`src/rtl/hba_uart_cmd.sv`:
```
// Byte-stream command parser: turns 2-byte reads / 3-byte writes into one
// bus-master transfer request and returns read data as a single response byte.
//
// state   | meaning
// --------+-----------------------------------------------------------
// S_CMD   | idle, waiting for the command byte {rnw, 3'b000, core}
// S_REG   | waiting for the register-address byte
// S_DATA  | waiting for the write-data byte (writes only)
// S_ISSUE | one-cycle start strobe to the bus master
// S_WAIT  | waiting for the master's completion pulse
// S_TX    | holding the read-response byte until it is taken
module hba_uart_cmd #(
    parameter int PERIPH_ADDR_WIDTH = 4,
    parameter int REG_ADDR_WIDTH    = 8,
    parameter int RX_TIMEOUT        = 50000
) (
    input  logic                         hba_clk,
    input  logic                         hba_reset,
    input  logic [7:0]                   rx_data,
    input  logic                         rx_valid,
    output logic                         rx_ready,
    output logic [7:0]                   tx_data,
    output logic                         tx_valid,
    input  logic                         tx_ready,
    output logic [PERIPH_ADDR_WIDTH-1:0] app_core_addr,
    output logic [REG_ADDR_WIDTH-1:0]    app_reg_addr,
    output logic [7:0]                   app_data_in,
    output logic                         app_rnw,
    output logic                         app_en_strobe,
    input  logic [7:0]                   app_data_out,
    input  logic                         app_valid_out,
    output logic                         busy,
    output logic                         cmd_err
);

    localparam int CNT_W = $clog2(RX_TIMEOUT + 1);
    localparam logic [CNT_W-1:0] CNT_LAST = CNT_W'(RX_TIMEOUT - 1);
    localparam logic [CNT_W-1:0] CNT_MAX  = CNT_W'(RX_TIMEOUT);

    typedef enum logic [2:0] {
        S_CMD, S_REG, S_DATA, S_ISSUE, S_WAIT, S_TX
    } state_t;

    state_t           state;
    logic [CNT_W-1:0] idle_cnt;

    assign rx_ready = (state == S_CMD) || (state == S_REG) || (state == S_DATA);
    assign busy     = (state != S_CMD);

    always_ff @(posedge hba_clk or posedge hba_reset) begin
        if (hba_reset) begin
            state         <= S_CMD;
            idle_cnt      <= '0;
            tx_data       <= '0;
            tx_valid      <= 1'b0;
            app_core_addr <= '0;
            app_reg_addr  <= '0;
            app_data_in   <= '0;
            app_rnw       <= 1'b0;
            app_en_strobe <= 1'b0;
            cmd_err       <= 1'b0;
        end else begin
            app_en_strobe <= 1'b0;
            cmd_err       <= 1'b0;
            case (state)
                S_CMD: begin
                    if (rx_valid) begin
                        if (rx_data[6:4] != 3'b000) begin
                            cmd_err <= 1'b1;
                        end else begin
                            app_rnw       <= rx_data[7];
                            app_core_addr <= PERIPH_ADDR_WIDTH'(rx_data[3:0]);
                            app_data_in   <= '0;
                            idle_cnt      <= '0;
                            state         <= S_REG;
                        end
                    end
                end
                S_REG, S_DATA: begin
                    if (rx_valid) begin
                        idle_cnt <= '0;
                        if (state == S_REG) begin
                            app_reg_addr <= REG_ADDR_WIDTH'(rx_data);
                            if (app_rnw) begin
                                app_en_strobe <= 1'b1;
                                state         <= S_ISSUE;
                            end else begin
                                state <= S_DATA;
                            end
                        end else begin
                            app_data_in   <= rx_data;
                            app_en_strobe <= 1'b1;
                            state         <= S_ISSUE;
                        end
                    end else if (idle_cnt >= CNT_LAST) begin
                        // partial command abandoned; fields are overwritten by the next one
                        idle_cnt <= '0;
                        cmd_err  <= 1'b1;
                        state    <= S_CMD;
                    end else if (idle_cnt != CNT_MAX) begin
                        idle_cnt <= idle_cnt + CNT_W'(1);
                    end
                end
                S_ISSUE: state <= S_WAIT;
                S_WAIT: begin
                    if (app_valid_out) begin
                        if (app_rnw) begin
                            tx_data  <= app_data_out;
                            tx_valid <= 1'b1;
                            state    <= S_TX;
                        end else begin
                            state <= S_CMD;
                        end
                    end
                end
                S_TX: begin
                    if (tx_ready) begin
                        tx_valid <= 1'b0;
                        state    <= S_CMD;
                    end
                end
                default: state <= S_CMD;
            endcase
        end
    end

endmodule

```
`config.mk`:
```
export PLATFORM = asap7
export DESIGN_NAME = hba_uart_cmd
export DESIGN_NICKNAME = d
export VERILOG_FILES = /design/src/rtl/hba_uart_cmd.sv
export SDC_FILE = /design/constraint.sdc
export NUM_CORES = 1
export LEC_CHECK = 0
export BUFFER_PORTS_ARGS = -buffer_cell BUFx2_ASAP7_75t_R
export CAP_MARGIN = 20
export CORE_MARGIN = 1.2
export CORE_UTILIZATION = 35
export CORNER = TC
export DETAILED_ROUTE_END_ITERATION = 10
export HOLD_SLACK_MARGIN = 3.0
export PLACE_DENSITY = 0.66
export SLEW_MARGIN = 20
export SYNTH_ARGS = -nofsm -noshare
export SYNTH_HDL_FRONTEND = slang
export SYNTH_SLANG_ARGS = --single-unit
```
`constraint.sdc`:
```
# times in ps, capacitances in fF
create_clock -name hba_clk -period 260 [get_ports hba_clk]
set_input_delay 0 -clock hba_clk [delete_from_list [all_inputs] [get_ports hba_clk]]
set_output_delay 0 -clock hba_clk [all_outputs]
set_load 10 [all_outputs]
```
==> metrics.md, run 1 <==
| Metric | Value |
|---|---|
| Synth warn | `1` |
| Hold WS | `6.66 ps` |
| Clock-pin slew on the worst setup and hold paths | `47 ps` |
| Largest family of logic cells by synthesized area | `simple AND/OR/NAND/NOR gates` |
| Critical path type | `register to register` |
| Max-Cap Viols | `0` |
| R2R setup slack | `-21 ps` |
| Die area | `166 sq um` |
| CP max FO | `8` |
| Port Buf Inserts | `54` |
| # DRC | `0` |
| Antenna-violating nets left | `0` |
| Die width | `12.9 um` |
| Largest cells by area after synthesis | `DFFASRHQNx1 50%, OA21x2 7.4%, NAND2x1 6.6%` |
| Synthesized area | `around 38 sq um` |
| CTS buffer count | `5` |
| Largest net degree at the start of global routing | `52` |
| Startpoint Class | `register` |
| Most common cell in the netlist | `DFFASRHQNx1` |
| Vias | `3,292` |
| # IOs | `55` |
| FF-to-FF path depth | `6` |
| Final hold violation count | `0` |
| Clock skew | `about 6.3 ps` |
| RR Endpoint | `idle_cnt[5]$_DFFE_PP0P_` |
| CP endpoint kind | `register` |
| CTS root buf | `BUFx2` |
| Vias/cell | `5.74` |
| RSZ-0062 raised after global routing | `yes` |
| Syn avg cell area | `between 0.1 and 0.15 sq um` |
| Hold Crit Class | `primary input to register` |
| Area delta synth->final | `52.5%` |
| H-tree depth | `2` |
| Clk buf depth | `2` |
| Overflow left after global routing | `0` |
| # setup viols final | `25` |
| Status | `complete, but fails checks` |
| Peak supply drop | `12.9 mV` |
| Netlist cell types | `34` |
| Mapped Cells | `264` |
| Cells after DPL | `477` |
| Initial core utilization | `35.9%` |
| CP Launch Point | `state[1]$_DFFE_PP0P_` |
| Detailed Routing Iterations Pass 1 | `3` |
| Failing checks | `setup timing` |
| Die height | `12.9 um` |
| Worst r2r src | `state[1]$_DFFE_PP0P_` |
| Rel. slew slack | `30.8%` |
| Fin crit share | `108%` |
| Compound-Gate Fraction of Synth Area | `about 16%` |
| Detail Placement HPWL | `573 um` |
| Synth async-reset ratio | `100%` |
| First-pass GRT wire length | `1.38 mm` |
| Total global-route track usage | `under 10%` |
| WL final | `881 um` |
| DRT iter0 DRCs | `59` |
| PwrDens | `about 23,000 nW/um^2` |
| Antenna Cells | `0` |
| Xor and xnor fraction of the mapped netlist area | `2.54%` |
| CTS tree | `done` |
| Critical Path AT | `325 ps` |
| Simple-gate share of the synthesized area | `around 23%` |
| End of the critical path | `idle_cnt[5]$_DFFE_PP0P_` |
| Leakage | `around 0.048 uW` |
| Final Critical Period | `281 ps` |
| Max Clk Rate | `3.56 GHz` |
| Floorplan core area | `107 sq um` |
| Synthesis-stage register bit count | `51` |
| Synth cell count leaders | `51 x DFFASRHQNx1, 45 x INVx1, 29 x NAND2x1` |
| Placed Area | `50.1 sq um` |
| Ys flop type | `DFFASRHQNx1` |
| Yosys top cell area share | `50.3%` |
| Data required time of the worst path | `304 ps` |
| Synthesized-area fraction occupied by adder cells | `0%` |
| Layout Nets | `518` |
| Post-route cell area | `58.6 sq um` |
| Worst Tran Pin Value | `221 ps` |
| Setup ws final | `-21.3 ps` |
| Tot Pwr | `1370 uW` |
| Post-Layout Cell Count | `574` |
| Number of global-route vias before repair | `roughly 3,000` |
| Register area share after synthesis | `50.3%` |
| RePlAce Congestion | `0.529` |
| Share of cells above drive strength 1 | `51.4%` |
| Pins Over Slew Limit | `0` |
| Worst-Skew Late Latency | `59 ps` |
| Site Rows | `38` |
| WL/cell | `1.53 um` |
| Cell taking the most area after synthesis | `DFFASRHQNx1` |
| CTS Sinks | `51` |
-- per-layer routing --
| layer | global-route usage (%) | vias to the layer above | wire length [um] |
|---|---|---|---|
| M1 | - | 1281 | - |
| M2 | 14.3 | 1826 | 338 |
| M3 | 12.8 | 157 | 445 |
| M4 | 1.73 | 28 | 71 |
| M5 | 1.69 | 0 | 26 |
| M6 | 0 | 0 | 0 |
| M7 | 0 | - | 0 |
-- layout by cell type (no fill, tap or decap), types with 4 or more instances in the layout --
cell type,synthesis,final
XOR2x2,4,4
BUFx2,5,127
OAI21x1,6,6
BUFx3,3,53
NAND2x2,1,5
AND2x4,1,5
AND3x1,12,12
INVx1,45,41
INVx2,1,4
NAND2x1,29,25
DFFASRHQNx1,51,51
OA21x2,28,28
TIEHIx1,1,51
OR4x1,8,8
AOI21x1,4,4
AO21x1,15,15
AND3x2,4,4
BUFx6f,2,11
OR3x1,12,12
-- kinds of logic after synthesis --
| logic type | count (synthesis) |
|---|---|
| AOI/OAI and AO/OA | 59 |
| xor gates and xnor gates | 6 |
| buffers and inverters | 58 |
| DFF | 51 |
| other | 1 |
| and+or+nand+nor | 89 |
-- through the flow --
stage	util, %	setup TNS [ps]	setup WS [ps]
CTS	53.3	-295	-21.3
finish	54.8	-293	-21.3
global route	54.8	-509	-28.5
global placement	46.9	-315	-24.9
floorplan	-	-195	-29.6
detailed placement	46.9	-369	-27.6
-- cell type report --
| class | instances | area (sq um) |
|---|---|---|
| Clock buffer | 6 | 0.539 |
| Sequential cell | 51 | 19.3 |
| Clock inverter | 2 | 0.190 |
| Tap cell | 76 | 2.22 |
| Tie cell | 51 | 2.23 |
| Fill cell | 522 | 48.3 |
| Inverter | 46 | 2.11 |
| Multi-Input combinational cell | 155 | 16.8 |
| Timing Repair Buffer | 187 | 15.3 |
-- critical path, stage by stage, from the launching register on --
cell,delay [ps]
DFFASRHQNx1,77
BUFx3,27
AND3x2,23
OA21x2,31
OR5x1,52
XOR2x2,37
AND2x4,18
-- registers in the layout (all words and copies together), names as in the netlist --
name and count:
idle_cnt 16, app_data_in 8, app_reg_addr 8, tx_data 8
app_core_addr 4, state 3, app_en_strobe 1, app_rnw 1
cmd_err 1, tx_valid 1
-- power by group --
group | internal, uW | switching [uW] | leakage, uW
clock | 37.2 | 76.3 | 0.000810
combinational | 383 | 528 | 0.0391
sequential | 294 | 54.3 | 0.00853
total | 714 | 659 | 0.0484
-- worst min path at each step --
stage,start,endpoint,slack [ps],depth (start not counted)
final,app_valid_out,tx_data[2]$_DFFE_PP0P_,7,6
after global placement,app_data_out[2],tx_data[2]$_DFFE_PP0P_,27,2
after global routing,app_data_out[5],tx_data[5]$_DFFE_PP0P_,2,5
after floorplan,rx_data[0],app_core_addr[0]$_DFFE_PP0P_,11,1
after CTS,app_data_out[3],tx_data[3]$_DFFE_PP0P_,3,5
after detailed placement,app_data_out[7],tx_data[7]$_DFFE_PP0P_,28,2
-- timing repair --
item	in CTS	in global routing
resized for setup	10	11
endpoints found under the hold margin	85	6
setup endpoints to repair	26	43
gates cloned	0	4
hold buffers	62	6
pin swaps	18	7
setup buffers	12	5
Note: power is estimated with default switching activity, not from simulation.
==> inputs of run 2 (changes only) <==
==> constraint.sdc (replaced) <==
# times in ps, capacitances in fF
create_clock -name hba_clk -period 230 [get_ports hba_clk]
set_input_delay 0 -clock hba_clk [delete_from_list [all_inputs] [get_ports hba_clk]]
set_output_delay 0 -clock hba_clk [all_outputs]
set_load 10 [all_outputs]
==> run 2 against run 1 <==
Net effect: the flow still finishes with violations (setup timing); combinational power rose by 17%; clock-buffer cell count fell by 1; via count rose by 0.64%; hold slack got worse by 1.0 ps; sequential power rose by 15%; clock power barely moved; sequential cell count did not move.
==> metrics.md, run 2 (synthesized netlist as in run 1, its figures left out) <==
| Metric | Value |
|---|---|
| Area occupied by multi-input gates | `17.6 sq um` |
| Clk buf depth | `2` |
| RePlAce Congestion | `0.530` |
| Die area | `between 150 and 200 sq um` |
| Max-Cap Viols | `0` |
| Critical path type | `register to register` |
| Largest register FFs | `16` |
| WL/cell | `about 1.6 um` |
| Initial core utilization | `35.9%` |
| RSZ-0062 raised after global routing | `yes` |
| Clock skew | `6.51 ps` |
| Vias/cell | `just under 6` |
| # setup viols final | `50` |
| Hold Crit Class | `primary input to register` |
| Detail Placement HPWL | `593 um` |
| CP Launch Point | `idle_cnt[3]$_DFFE_PP0P_` |
| Setup ws final | `-51.1 ps` |
| Overflow left after global routing | `0` |
| CP max FO | `3` |
| Detailed Routing Iterations Pass 1 | `2` |
| Max Clk Rate | `3.56 GHz` |
| Die height | `12.9 um` |
| DRT iter0 DRCs | `38` |
| # DRC | `0` |
| # fillers | `518` |
| Port Buf Inserts | `54` |
| Largest net degree at the start of global routing | `34` |
| Antenna-violating nets left | `0` |
| H-tree depth | `2` |
| Worst r2r src | `idle_cnt[3]$_DFFE_PP0P_` |
| Layout Nets | `518` |
| CTS buffer count | `5` |
| Number of global-route vias before repair | `3,133` |
| Hold path startpoint | `app_data_out[7]` |
| Startpoint Class | `register` |
| Floorplan core area | `107 sq um` |
| Final hold violation count | `0` |
| Status | `complete, but fails checks` |
| Share of cells above drive strength 1 | `53.5%` |
| Data required time of the worst path | `roughly 270 ps` |
| CTS Sinks | `51` |
| Leakage | `0.0503 uW` |
| CTS root buf | `BUFx2` |
| First-pass GRT wire length | `~1.4 mm` |
| Total global-route track usage | `6.52%` |
| Failing checks | `setup timing` |
| Placed Area | `just over 50 sq um` |
| # IOs | `55` |
| Antenna Cells | `0` |
| Site Rows | `38` |
| Final Critical Period | `281 ps` |
| CTS tree | `done` |
| Clock-pin slew on the worst setup and hold paths | `47 ps` |
| PwrDens | `about 26,000 nW/um^2` |
| Fin crit share | `122%` |
| Commonest non-fill, non-tap cell in the layout | `BUFx2` |
| Post-Layout Cell Count | `573` |
| Cells after DPL | `approximately 480` |
| Pins Over Slew Limit | `0` |
| Dpl ws | `-48.7 ps` |
| Critical Path AT | `323 ps` |
| Post-route cell area | `59.9 sq um` |
| Vias | `3,313` |
| Peak supply drop | `approximately 13 mV` |
| Commonest cells after routing, fill and taps aside | `121 x BUFx2, 53 x BUFx3, 51 x DFFASRHQNx1, 51 x TIEHIx1, 40 x INVx1` |
| CP endpoint kind | `register` |
| Area delta synth->final | `55.8%` |
| Rel. slew slack | `72.6%` |
| FF/Latch Area | `19.3 sq um` |
| Hold WS | `roughly 5.6 ps` |
| Worst Tran Pin Value | `87.8 ps` |
| Setup TNS Final | `-1544 ps` |
| Worst-Skew Late Latency | `approximately 58 ps` |
| WL final | `903 um` |
| Reg with most FFs | `idle_cnt` |
| Die width | `12.9 um` |
[run 2: changes by cell type in the layout (fill, tap and decap cells not counted), sizes merged]
| cell | delta |
|---|---|
| NAND2 | +1 |
| BUF | -2 |
[run 2: critical path: stages, from the launching register on]
cell,delay (ps)
DFFASRHQNx1,75
OR4x1,48
OR3x1,38
OR4x1,48
XOR2x2,37
AND2x2,19
[run 2: final timing paths]
check | endpoint | slack (ps) | depth (start not counted)
worst max-delay path | idle_cnt[9]$_DFFE_PP0P_ | -51 | 5
worst min-delay path | tx_data[7]$_DFFE_PP0P_ | 6 | 5
worst max register to register | idle_cnt[9]$_DFFE_PP0P_ | -51 | 5
worst min register to register | tx_valid$_DFFE_PP0P_ | 55 | 1
max in group asynchronous | state[0]$_DFFE_PP0P_ | 176 | 6
min in group asynchronous | app_rnw$_DFFE_PP0P_ | 10 | 6
[run 2: layer usage]
| layer | global-route usage, % | routed length [um] | vias up |
|---|---|---|---|
| M7 | 0 | 0 | - |
| M6 | 0 | 0 | 0 |
| M5 | 1.46 | 20 | 0 |
| M4 | 1.52 | 83 | 28 |
| M3 | 13.7 | 465 | 175 |
| M2 | 14.9 | 334 | 1831 |
| M1 | - | - | 1279 |
[run 2: layout make-up]
| class | instances | area share (%) |
|---|---|---|
| Inverter | 46 | 3.63 |
| Clock inverter | 2 | 0.268 |
| Clock buffer | 5 | 0.609 |
| Tie cell | 51 | 3.72 |
| Timing Repair Buffer | 186 | 26.4 |
| Multi-Input combinational cell | 156 | 29.4 |
| Tap cell | 76 | 3.70 |
| Sequential cell | 51 | 32.3 |
[run 2: per-stage QoR]
step / total power (uW) / util (%)
after detailed placement: 1270 / 47.3
final: 1580 / 56.0
after floorplan: 1100 / -
after global placement: 1270 / 47.3
after global routing: 1630 / 56.0
after CTS: 1470 / 53.6
[run 2: what timing repair did]
action                     CTS  global route
gates cloned                 3             1
hold endpoints to repair    51             4
pin swaps                   16            20
gates resized for setup     21            21
setup endpoints to repair   50            51
hold buffers                58             4
setup buffers               11            10
[run 2: power by group]
group / switching, uW / internal, uW / leakage (uW) / total [uW]
registers: 68.4 / 333 / 0.00853 / 401
clock network: 83.7 / 26.5 / 0.000520 / 110
logic: 607 / 463 / 0.0413 / 1070
